$ cat src/rtl/q_evt_pkg.sv
// Shared types and default sizing for the q edge window counter slice.
package q_evt_pkg;

   typedef enum logic {
      IDLE = 1'b0,
      RUN  = 1'b1
   } state_t;

   localparam int STABLE_CYCLES_DEF = 3;
   localparam int WINDOW_DEF        = 16;
   localparam int CNT_W_DEF         = 8;

endpackage

$ cat src/rtl/q_glitch_filter.sv
// Deglitcher for the upstream q bit: filt follows q_in only after STABLE_CYCLES
// consecutive differing samples; rise flags the edge where filt is about to go 1.
module q_glitch_filter
   import q_evt_pkg::*;
#(
   parameter int STABLE_CYCLES = STABLE_CYCLES_DEF
) (
   input  logic clk,
   input  logic rst,
   input  logic q_in,
   output logic filt,
   output logic rise
);

   localparam int SW = (STABLE_CYCLES > 1) ? $clog2(STABLE_CYCLES) : 1;
   localparam logic [SW-1:0] STAB_MAX = SW'(STABLE_CYCLES - 1);

   logic [SW-1:0] stab_cnt;
   logic          flip;

   // flip is the edge at which filt takes the new value, so rise lines up with filt_next
   assign flip = (q_in != filt) && (stab_cnt == STAB_MAX);
   assign rise = flip & q_in;

   always_ff @(posedge clk or negedge rst) begin
      if (!rst) begin
         filt     <= 1'b0;
         stab_cnt <= '0;
      end else if (q_in == filt) begin
         stab_cnt <= '0;
      end else if (flip) begin
         filt     <= q_in;
         stab_cnt <= '0;
      end else begin
         stab_cnt <= stab_cnt + 1'b1;
      end
   end

endmodule

$ cat src/rtl/q_edge_window_counter.sv
// Counts filtered rising edges of q_in over WINDOW-clock windows and offers each
// window's count downstream on a valid/ready handshake.
//
//   state | meaning
//   IDLE  | paused; window/edge counters hold, next entry starts a fresh window
//   RUN   | window running; win_cnt advances each clock, rises accumulate
module q_edge_window_counter
   import q_evt_pkg::*;
#(
   parameter int STABLE_CYCLES = STABLE_CYCLES_DEF,
   parameter int WINDOW        = WINDOW_DEF,
   parameter int CNT_W         = CNT_W_DEF
) (
   input  logic             clk,
   input  logic             rst,
   input  logic             q_in,
   input  logic             enable,
   output logic [CNT_W-1:0] out_data,
   output logic             out_valid,
   input  logic             out_ready,
   output logic             overrun
);

   localparam int WW = $clog2(WINDOW);
   localparam logic [WW-1:0]    WIN_LAST = WW'(WINDOW - 1);
   localparam logic [CNT_W-1:0] CNT_MAX  = '1;

   state_t           state;
   logic [WW-1:0]    win_cnt;
   logic [CNT_W-1:0] edge_cnt;
   logic [CNT_W-1:0] edge_next;
   logic             filt_unused;
   logic             rise;
   logic             win_end;
   logic             accept;

   q_glitch_filter #(
      .STABLE_CYCLES(STABLE_CYCLES)
   ) u_filt (
      .clk  (clk),
      .rst  (rst),
      .q_in (q_in),
      .filt (filt_unused),
      .rise (rise)
   );

   assign edge_next = (rise && (edge_cnt != CNT_MAX)) ? edge_cnt + 1'b1 : edge_cnt;
   assign win_end   = (state == RUN) && enable && (win_cnt == WIN_LAST);
   assign accept    = out_valid & out_ready;

   always_ff @(posedge clk or negedge rst) begin
      if (!rst) begin
         state     <= IDLE;
         win_cnt   <= '0;
         edge_cnt  <= '0;
         out_data  <= '0;
         out_valid <= 1'b0;
         overrun   <= 1'b0;
      end else begin
         case (state)
            IDLE: begin
               if (enable) begin
                  state    <= RUN;
                  win_cnt  <= '0;
                  edge_cnt <= '0;
               end
            end
            RUN: begin
               if (!enable) begin
                  state <= IDLE;
               end else if (win_end) begin
                  win_cnt  <= '0;
                  edge_cnt <= '0;
               end else begin
                  win_cnt  <= win_cnt + 1'b1;
                  edge_cnt <= edge_next;
               end
            end
            default: state <= IDLE;
         endcase

         // a result still waiting with no ready is kept; the new snapshot is the one lost
         if (win_end) begin
            if (!out_valid || out_ready) begin
               out_data  <= edge_next;
               out_valid <= 1'b1;
            end else begin
               overrun <= 1'b1;
            end
         end else if (accept) begin
            out_valid <= 1'b0;
         end
      end
   end

endmodule

$ cat config.mk
export PLATFORM = asap7
export DESIGN_NAME = q_edge_window_counter
export DESIGN_NICKNAME = d
export VERILOG_FILES = /design/src/rtl/q_evt_pkg.sv /design/src/rtl/q_glitch_filter.sv /design/src/rtl/q_edge_window_counter.sv
export SDC_FILE = /design/constraint.sdc
export NUM_CORES = 1
export LEC_CHECK = 0
export ABC_AREA = 1
export ABC_CLOCK_PERIOD_IN_PS = 360
export BUFFER_PORTS_ARGS = -buffer_cell BUFx2_ASAP7_75t_R
export CAP_MARGIN = 40
export CORE_ASPECT_RATIO = 0.5
export CORE_UTILIZATION = 45
export CORNER = WC
export DETAILED_ROUTE_END_ITERATION = 6
export PLACE_DENSITY_LB_ADDON = 0.25
export SETUP_SLACK_MARGIN = 50.0
export SLEW_MARGIN = 0
export SYNTH_ARGS = -nofsm -noshare
export SYNTH_HDL_FRONTEND = slang
export SYNTH_SLANG_ARGS = --single-unit
$ cat constraint.sdc
# times in ps, capacitances in fF
create_clock -name clk -period 360 [get_ports clk]
set_input_delay 90 -clock clk [delete_from_list [all_inputs] [get_ports clk]]
set_output_delay 90 -clock clk [all_outputs]
set_load 2 [all_outputs]
Word level (Yosys, flattened, before mapping)
Index checks and enable logic that the tools add are counted.
{"block": "word_totals", "wordCells": 51, "ff_bits": 26, "inputBits": 5}
{"block": "op_classes", "n_eq_ne": 8, "bitwise": 5, "addsub": 3, "n_mux": 15, "reduce_logical": 12}
{"op": "two-way mux 8 bit", "n": 4}
{"op": "one-hot mux 8 bit (2 select lines)", "n": 1}
{"op": "two-way mux 4 bit", "n": 3}
{"op": "AND reduction 2 bit", "n": 5}
{"op": "adder 8 x 1 -> 8 bit, second input constant", "n": 1}
{"op": "!= test 8 bit, second input constant", "n": 1}
{"op": "one-hot mux 4 bit (2 select lines)", "n": 1}
{"op": "adder 4 x 1 -> 4 bit, second input constant", "n": 1}
{"op": "== test 4 bit, second input constant", "n": 1}
{"op": "logical AND 1 bit", "n": 4}
{"op": "two-way mux 1 bit", "n": 4}
{"op": "two-way mux 2 bit", "n": 2}
{"op": "!= test 2 bit, second input constant", "n": 2}
{"op": "NOT 1 bit", "n": 3}
{"op": "adder 2 x 1 -> 2 bit, second input constant", "n": 1}
{"op": "bitwise AND 1 bit", "n": 2}
{"op": "== test 2 bit, second input constant", "n": 1}
{"op": "!= test 2 x 1 -> 1 bit, second input constant", "n": 1}
{"op": "nonzero test 2 bit", "n": 1}
{"op": "== test 1 bit", "n": 1}
{"op": "zero test 1 bit", "n": 1}
{"op": "logical OR 1 bit", "n": 1}
{"op": "!= test 1 bit", "n": 1}

Logic depth before layout (Yosys ltp)
Gate-level depths: netlist (run 1).
{"block": "logic_depth", "word_depth": 8, "mapped_depth": 8, "ltp_nobuf": 7}

By module
A second synthesis (run 1) with hierarchy kept.
{"block": "unflattened", "hier_cells": 157, "area_unflattened_um2": 22.920}
{"mod": "q_edge_window_counter", "instances": 1, "area_each_um2": 20.237, "cells_per_inst": 139}
{"mod": "q_glitch_filter", "instances": 1, "area_each_um2": 2.683, "cells_per_inst": 18}

Worst setup path before layout (run 1)
OpenSTA, ideal clock, no wires.
{"block": "synth_path", "kind": "register to register", "from": "register edge_cnt[3]", "to": "register edge_cnt[0]", "t_arrival_ps": 320.0, "stages_incl_launch_ff": 6, "period_less_slack_ps": 358.1, "slack_ps": 1.9, "path_cell_list": "DFFASRHQNx1 NOR2x2 NAND2x2 OAI21x1 XOR2x2 OAI21x1"}
{"block": "synth_via", "elab_chain_cells": 6}
{"item": "start, declared", "line": "q_edge_window_counter.sv:30", "rtl": "logic [CNT_W-1:0] edge_cnt;"}
{"item": "start signal, assigned", "line": "q_edge_window_counter.sv:76", "rtl": "edge_cnt <= edge_next;"}
{"item": "!= test 8 bit", "line": "q_edge_window_counter.sv:47", "rtl": "assign edge_next = (rise && (edge_cnt != CNT_MAX)) ? edge_cnt + 1'b1 : edge_cnt;"}
{"item": "logical AND 1 bit", "line": "q_edge_window_counter.sv:47"}
{"item": "two-way mux 8 bit", "line": "q_edge_window_counter.sv:47"}
{"item": "two-way mux 8 bit", "line": "q_edge_window_counter.sv:71", "rtl": "end else if (win_end) begin"}
{"item": "two-way mux 8 bit", "line": "q_edge_window_counter.sv:69", "rtl": "if (!enable) begin"}
{"item": "one-hot mux 8 bit (2 select lines)", "line": "q_edge_window_counter.sv:60", "rtl": "case (state)"}
No other way between the ends. The select of a mux whose other input is x is not followed.
A chain may end at the register's enable or synchronous reset.

Final worst setup path (run 1)
{"block": "layout_path", "from": "register edge_cnt[1]", "to": "register out_data[0]"}
{"block": "layout_via", "elab_chain_cells": 3}
{"item": "!= test 8 bit", "line": "q_edge_window_counter.sv:47"}
{"item": "logical AND 1 bit", "line": "q_edge_window_counter.sv:47"}
{"item": "two-way mux 8 bit", "line": "q_edge_window_counter.sv:47"}
{"item": "end signal, assigned", "line": "q_edge_window_counter.sv:85", "rtl": "out_data <= edge_next;"}
{"item": "end, declared", "line": "q_edge_window_counter.sv:18", "rtl": "output logic [CNT_W-1:0] out_data,"}
No other way between the ends.

==> results of run 1 <==
[sequential cells by signal, summed over array words and instances (netlist names)]
name / count
win_cnt: 4
out_valid: 1
out_data: 8
edge_cnt: 8
state: 1
overrun: 1
u_filt.filt: 1
u_filt.stab_cnt: 2
[critical path: cells and delay by family (launching register included)]
kind            cells  cell delay, ps
flops               1             121
compound gates      2              76
xor+xnor            1              62
simple gates        2              60
[per-layer routing]
| metal | vias up | global-route usage, % |
|---|---|---|
| M7 | - | 0 |
| M1 | 630 | - |
| M5 | 0 | 1.215 |
| M3 | 61 | 13.04 |
| M4 | 13 | 2.212 |
| M2 | 849 | 13.06 |
| M6 | 0 | 0 |
[metrics by stage]
stage | instance area (µm²) | setup WS, ps
2_1_floorplan | 24.09 | 11.84
3_3_place_gp | 27.16 | 14.38
3_5_place_dp | 27.16 | 12.36
4_1_cts | 29.79 | 17.55
5_1_grt | 30.52 | 7.755
6_report | 30.52 | 20.98
[layout by cell type, fill, tap and decap left out, types with 3 or more instances in the layout]
master | netlist | final
AO21x1 | 4 | 4
NAND2x2 | 4 | 5
XOR2x2 | 6 | 6
NAND2x1 | 16 | 15
BUFx2 | 1 | 46
NAND3x1 | 3 | 3
BUFx3 | 0 | 13
OAI21x1 | 18 | 18
BUFx6f | 0 | 6
TIEHIx1 | 1 | 26
DFFASRHQNx1 | 26 | 26
INVx2 | 2 | 5
AOI21x1 | 9 | 9
INVx1 | 25 | 20
NOR2x2 | 6 | 9
NOR2x1 | 14 | 11
OR2x2 | 3 | 3
[kinds of logic after synthesis]
logic type / after synthesis / synth area share, %
DFF: 26 / 43.08
buffers and inverters: 32 / 8.859
and+or+nand+nor: 52 / 24.41
AOI/OAI and AO/OA: 37 / 18.55
other: 1 / 0.1912
xor gates and xnor gates: 7 / 4.908
[how the worst min path moves through the flow]
stage / from / end / cells past startpoint
after floorplan: rst / edge_cnt[0] / 0
after global placement: win_cnt[3] / win_cnt[3] / 1
after detailed placement: win_cnt[3] / win_cnt[3] / 1
after CTS: rst / u_filt.filt / 1
after global routing: rst / u_filt.filt / 1
final: rst / u_filt.filt / 1
[power by group]
| part | total (mW) | internal [mW] | switching (mW) | leakage (nW) |
|---|---|---|---|---|
| registers | 0.0621 | 0.0569 | 0.00520 | 54.5 |
| clock network | 0.0256 | 0.00679 | 0.0188 | 2.83 |
| logic | 0.0557 | 0.0271 | 0.0283 | 294 |
| total | 0.143 | 0.0907 | 0.0523 | 351 |
[layout make-up]
| type | count | area share [%] |
|---|---|---|
| multi-input cells | 97 | 37.79 |
| clock buffers | 3 | 0.7167 |
| repair buffers | 62 | 16.87 |
| inverters | 29 | 5.160 |
| well taps | 36 | 3.440 |
| flip-flops and latches | 26 | 32.30 |
| tie cells | 26 | 3.727 |
[repair_timing]
| action | in CTS | in global routing |
|---|---|---|
| pin swaps | 14 | 7 |
| gates cloned | 1 | 0 |
| hold endpoints to repair | 0 | 0 |
| setup buffers | 18 | 8 |
| endpoints found under the setup margin | 27 | 28 |
| resized for setup | 23 | 4 |
==> impl_metrics.csv, run 1 <==
group,metric,value,unit
outcome,status,"complete, no violations",
yosys,synth.top_cells.by_count,"26 x DFFASRHQNx1, 25 x INVx1, 18 x OAI21x1",
drt,finalWirelength,387,µm
floorplan,initial_core_util,46.86,%
yosys,synth_largest_area_cell,"DFFASRHQNx1",
final_layout,fin_nets,250,
final_layout,seqCellArea,9.856,µm²
critical_path,critPathMaxStageDelay,121,ps
final_layout,antennaDiodeCount,0,
placement,dp_hpwl,282.6,µm
flow_run,cap_violations,0,
sta,finalHoldViolCount,0,
critical_path,r2r_setup_slack,21,ps
cts,clk_pin_slew,65,ps
drt,m4_length,27,µm
yosys,synthTopCellsByArea,"DFFASRHQNx1 43%, OAI21x1 9.2%, NAND2x1 6.1%",
final_layout,final.fill_count,286,
final_layout,instances_no_fill,279,
critical_path,critPathKind,"reg2reg",
grt,grt_pass1_wl,681,µm
drt,drt_iter0_markers,13,
yosys,seq_area_frac_synth,43.08,%
drt,m2Wirelength,150,µm
yosys,synth-main-ff-cell,"DFFASRHQNx1",
critical_path,r2r-end,"out_data[0]",
yosys,ys_types,28,
sta,setup_viol,0,
critical_path,r2r_start,"edge_cnt[1]",
critical_path,end_kind,"flop",
grt,first_global_vias,1536,
critical_path,r2r_cells,5,
yosys,synthArstFlopShare,100.0,%
final_layout,area_delta_synth_final,33.40,%
grt,grt_util_all_layers,6.080,%
sta,fin_skew,8.448,ps
cts,cts-root-buf,"BUFx2",
drt,num_vias,1553,
floorplan,die_h,7.042,µm
grt,grt_max_degree,27,
placement,dp_cells,249,
cts,cts_buffers,3,
sta,rsz0062_at_grt,"yes",
final_layout,utilization,62.51,%
floorplan,fp.dieW,12.08,µm
drt,drtPass1Iterations,3,
critical_path,slowest_stage,"DFFASRHQNx1",
yosys,syn_area,22.88,µm²
grt,grt_overflow,0,
drt,drc,0,
yosys,syn_avg_cell_area,0.1476,µm²
power_and_ir_drop,cellLeakagePower,351.3,nW
final_layout,multi_input_area,11.53,µm²
critical_path,crit_fanout,6,
drt,via_per_inst,5.566,
cts,cts_sinks,26,
cts,ctsHoldBuffers,0,
critical_path,endpoint,"out_data[0]",
critical_path,cp_cell_sequence,"NOR2x2, NAND2x2, OAI21x1, XOR2x2, AOI21x1",
sta,hold_ws,37.29,ps
floorplan,die_area,85.09,µm²
drt,antenna_left,0,
sta,fin_crit_sh,94.17,%
final_layout,drive_gt1_share,43.21,%
floorplan,rows,18,
floorplan,core_area,48.81,µm²
sta,setup_tns,0,ps
yosys,post-synth-top-count-cell,"DFFASRHQNx1",
critical_path,start_kind,"flop",
drt,wire_per_inst,1.387,µm
cts,clk_latency,75,ps
drt,maxUsedRoutingLayer,"M5",
cts,cts_tree,"built",
cts,cts_buffer_depth,2,
placement,port_buffers,14,
yosys,synth_seq_cells,26,
sta,slew_headroom,42.52,%
sta,drv_slew,0,
critical_path,cp.required,416,ps
cts,htreeDepth,1,
yosys,syn_inst,155,
critical_path,critPathLaunch,"edge_cnt[1]",
power_and_ir_drop,power_density,4699,nW/µm²
power_and_ir_drop,vdd_ir_drop_max,1973,µV
floorplan,design.portCount,15,
placement,gp_congestion,0.5088,
min_path,hp-class,"in2async",
yosys,synth-warning-count,1,
power_and_ir_drop,total_power,0.1434,mW
sta,tightest_slew,183.9,ps
sta,fmax,2.950,GHz
yosys,yosys.area.top_type_share,43.08,%
sta,fin_crit,339.0,ps
drt,m3WireLength,195,µm
critical_path,critPathArrivalTime,395,ps
Power figures use the tool's default switching activity.
==> inputs of run 2 (changes only) <==
ABC_AREA = unset   (was 1)
==> run 2 against run 1 <==
Net effect: the flow now finishes with violations (negative setup slack); worst setup slack worse by 34 ps; clock skew up 0.27 ps; fmax down 9.1%; synthesized area down 3.8%; critical path depth unchanged; non-clock buffer count down 2; synthesized cell count up 1.3%; core utilization down 1.4 points; register-to-register slack worse by 34 ps; first-iteration DRC count up 46%; largest cell class unchanged.
==> impl_metrics.csv, run 2 <==
group,metric,value,unit
cts,cts_buffer_depth,2,
drt,antenna_left,0,
sta,fmax,2.682,GHz
power_and_ir_drop,power_density,4301,nW/µm²
floorplan,fp.dieW,11.89,µm
sta,fin_crit_sh,103.6,%
grt,use_m2,16.61,%
floorplan,design.portCount,15,
final_layout,instances_no_fill,273,
floorplan,die_area,82.59,µm²
final_layout,drive_gt1_share,37.55,%
yosys,syn_avg_cell_area,0.1402,µm²
final_layout,antennaDiodeCount,0,
sta,worst_slack,-12.83,ps
critical_path,start_kind,"flop",
critical_path,r2r-end,"out_data[3]",
yosys,post-synth-top-count-cell,"DFFASRHQNx1",
sta,setup_viol,8,
yosys,synth-main-ff-cell,"DFFASRHQNx1",
yosys,synthTopCellsByArea,"DFFASRHQNx1 45%, INVx1 5.0%, AO21x1 4.4%",
final_layout,final_common_cell,"BUFx2",
cts,cts_tree,"built",
min_path,hp-class,"in2async",
cts,cts_buffers,3,
cts,ctsHoldBuffers,0,
final_layout,area_delta_synth_final,32.65,%
floorplan,initial_core_util,46.09,%
grt,grt_max_degree,27,
placement,post-place-ws,-10.68,ps
cts,clk_latency,75,ps
cts,cts_sinks,26,
critical_path,r2r_start,"win_cnt[2]",
drt,drt_iter0_markers,19,
yosys,seq_area_frac_synth,44.77,%
sta,tightest_slew,171.0,ps
grt,grt_pass1_wl,721,µm
sta,fin_skew,8.718,ps
sta,setup_tns,-61.52,ps
final_layout,reg.largest.list,"edge_cnt (8), out_data (8), win_cnt (4)",
sta,finalHoldViolCount,0,
grt,grt_overflow,0,
yosys,synth.top_cells.by_count,"26 x DFFASRHQNx1, 25 x INVx1, 11 x AO21x1",
drt,finalWirelength,428,µm
drt,drtPass1Iterations,3,
power_and_ir_drop,cellLeakagePower,343.1,nW
yosys,synthArstFlopShare,100.0,%
cts,clk_pin_slew,67,ps
yosys,ys_types,31,
final_layout,final.fill_count,267,
drt,drc,0,
yosys,synth-warning-count,1,
sta,drv_slew,0,
yosys,synth_largest_area_cell,"DFFASRHQNx1",
final_layout,final_cell_mix,"44 x BUFx2, 26 x DFFASRHQNx1, 26 x TIEHIx1, 25 x INVx1, 14 x BUFx3",
critical_path,crit_fanout,3,
yosys,syn_area,22.02,µm²
drt,via_per_inst,6.436,
critical_path,r2r_setup_slack,-13,ps
placement,place_area,26.77,µm²
grt,first_global_vias,1617,
drt,wire_per_inst,1.568,µm
power_and_ir_drop,vdd_ir_drop_max,1667,µV
sta,rsz0062_at_grt,"yes",
placement,gp_congestion,0.5976,
critical_path,cp.required,439,ps
critical_path,r2r_cells,5,
sta,slew_headroom,46.56,%
grt,globalRoute.busiestLayer,"M2",
placement,dp_hpwl,312.9,µm
cts,cts-root-buf,"BUFx2",
placement,dp_cells,249,
critical_path,critPathKind,"reg2reg",
floorplan,rows,18,
floorplan,die_h,6.946,µm
grt,use_m3,13.05,%
grt,use_m4,2.077,%
floorplan,core_area,47.76,µm²
power_and_ir_drop,total_power,0.1256,mW
placement,port_buffers,14,
yosys,synth_seq_cells,26,
grt,grt_util_all_layers,6.727,%
outcome,failed_checks,"negative setup slack",
sta,fin_crit,372.8,ps
drt,num_vias,1757,
outcome,status,"finished with violations",
critical_path,end_kind,"flop",
critical_path,critPathArrivalTime,452,ps
cts,htreeDepth,1,
final_layout,fin_nets,243,
final_layout,final_area,29.20,µm²
flow_run,cap_violations,0,
yosys,yosys.area.top_type_share,44.77,%
yosys,syn_inst,157,
run 2: changes by cell type after synthesis, sizes merged, moves of 6 or more:
cell,change
AND3,+6
AO21,+7
AOI21,-7
BUF,+6
NAND2,-15
NOR2,-10
OA211,+6
OAI21,-14
OR4,+7
XOR2,-6
run 2: final cells by class:
class                      instances  area [µm²]  share of cell area (%)
tie                               26       1.137                   3.894
clock buffer                       4      0.3937                   1.348
tap                               36       1.050                   3.595
sequential                        26       9.856                   33.75
multi-input combinational         96       10.73                   36.75
timing repair buffer              60       4.943                   16.92
inverter                          25       1.094                   3.744
run 2: report_power, final:
| part | internal [mW] | total [mW] | switching, mW |
|---|---|---|---|
| registers | 0.0526 | 0.0562 | 0.00357 |
| logic | 0.0152 | 0.0359 | 0.0204 |
| clock network | 0.0141 | 0.0335 | 0.0194 |
run 2: how the worst max path moves through the flow:
stage	startpoint	to	slack, ps	cells after the start
final	win_cnt[2]	out_data[3]	-13	5
after global routing	win_cnt[2]	out_data[3]	-19	5
after CTS	win_cnt[1]	out_data[6]	-10	5
after detailed placement	win_cnt[3]	edge_cnt[0]	-11	5
after global placement	q_in	out_data[3]	-7	5
after floorplan	win_cnt[0]	out_data[3]	-83	7
run 2: through the flow:
stage / utilization [%] / hold WS, ps
6_report: 61.14 / 30.14
5_1_grt: 61.14 / 29.77
4_1_cts: 60.53 / 33.00
3_5_place_dp: 56.04 / 83.21
3_3_place_gp: 56.04 / 82.33
2_1_floorplan: - / 61.75
run 2: routing by layer:
| layer | wire length, µm | vias up |
|---|---|---|
| M7 | 0 | - |
| M6 | 0 | 0 |
| M5 | 10 | 0 |
| M4 | 43 | 11 |
| M3 | 212 | 90 |
| M2 | 162 | 971 |
| M1 | - | 685 |
run 2: kinds of logic (layout without fill, tap and decap cells):
| kind of cell | after synthesis | after routing | synth area share, % |
|---|---|---|---|
| AO/OA/AOI/OAI | 39 | 39 | 21.46 |
| flip-flops | 26 | 26 | 44.77 |
| AND/OR/NAND/NOR | 57 | 57 | 24.90 |
| other | 1 | 26 | 0.1987 |
| buffers and inverters | 34 | 89 | 8.675 |
run 2: worst max-delay path, cell delays in order (launching register included):
cell	delay (ps)
DFFASRHQNx1	107
OR4x1	72
BUFx3	37
OR5x1	73
AO21x1	36
OA211x2	53
run 2: repair_timing:
action                     CTS  global route
setup buffers               17             3
pin swaps                   12             5
gates resized for setup     18             2
setup endpoints to repair   26            31
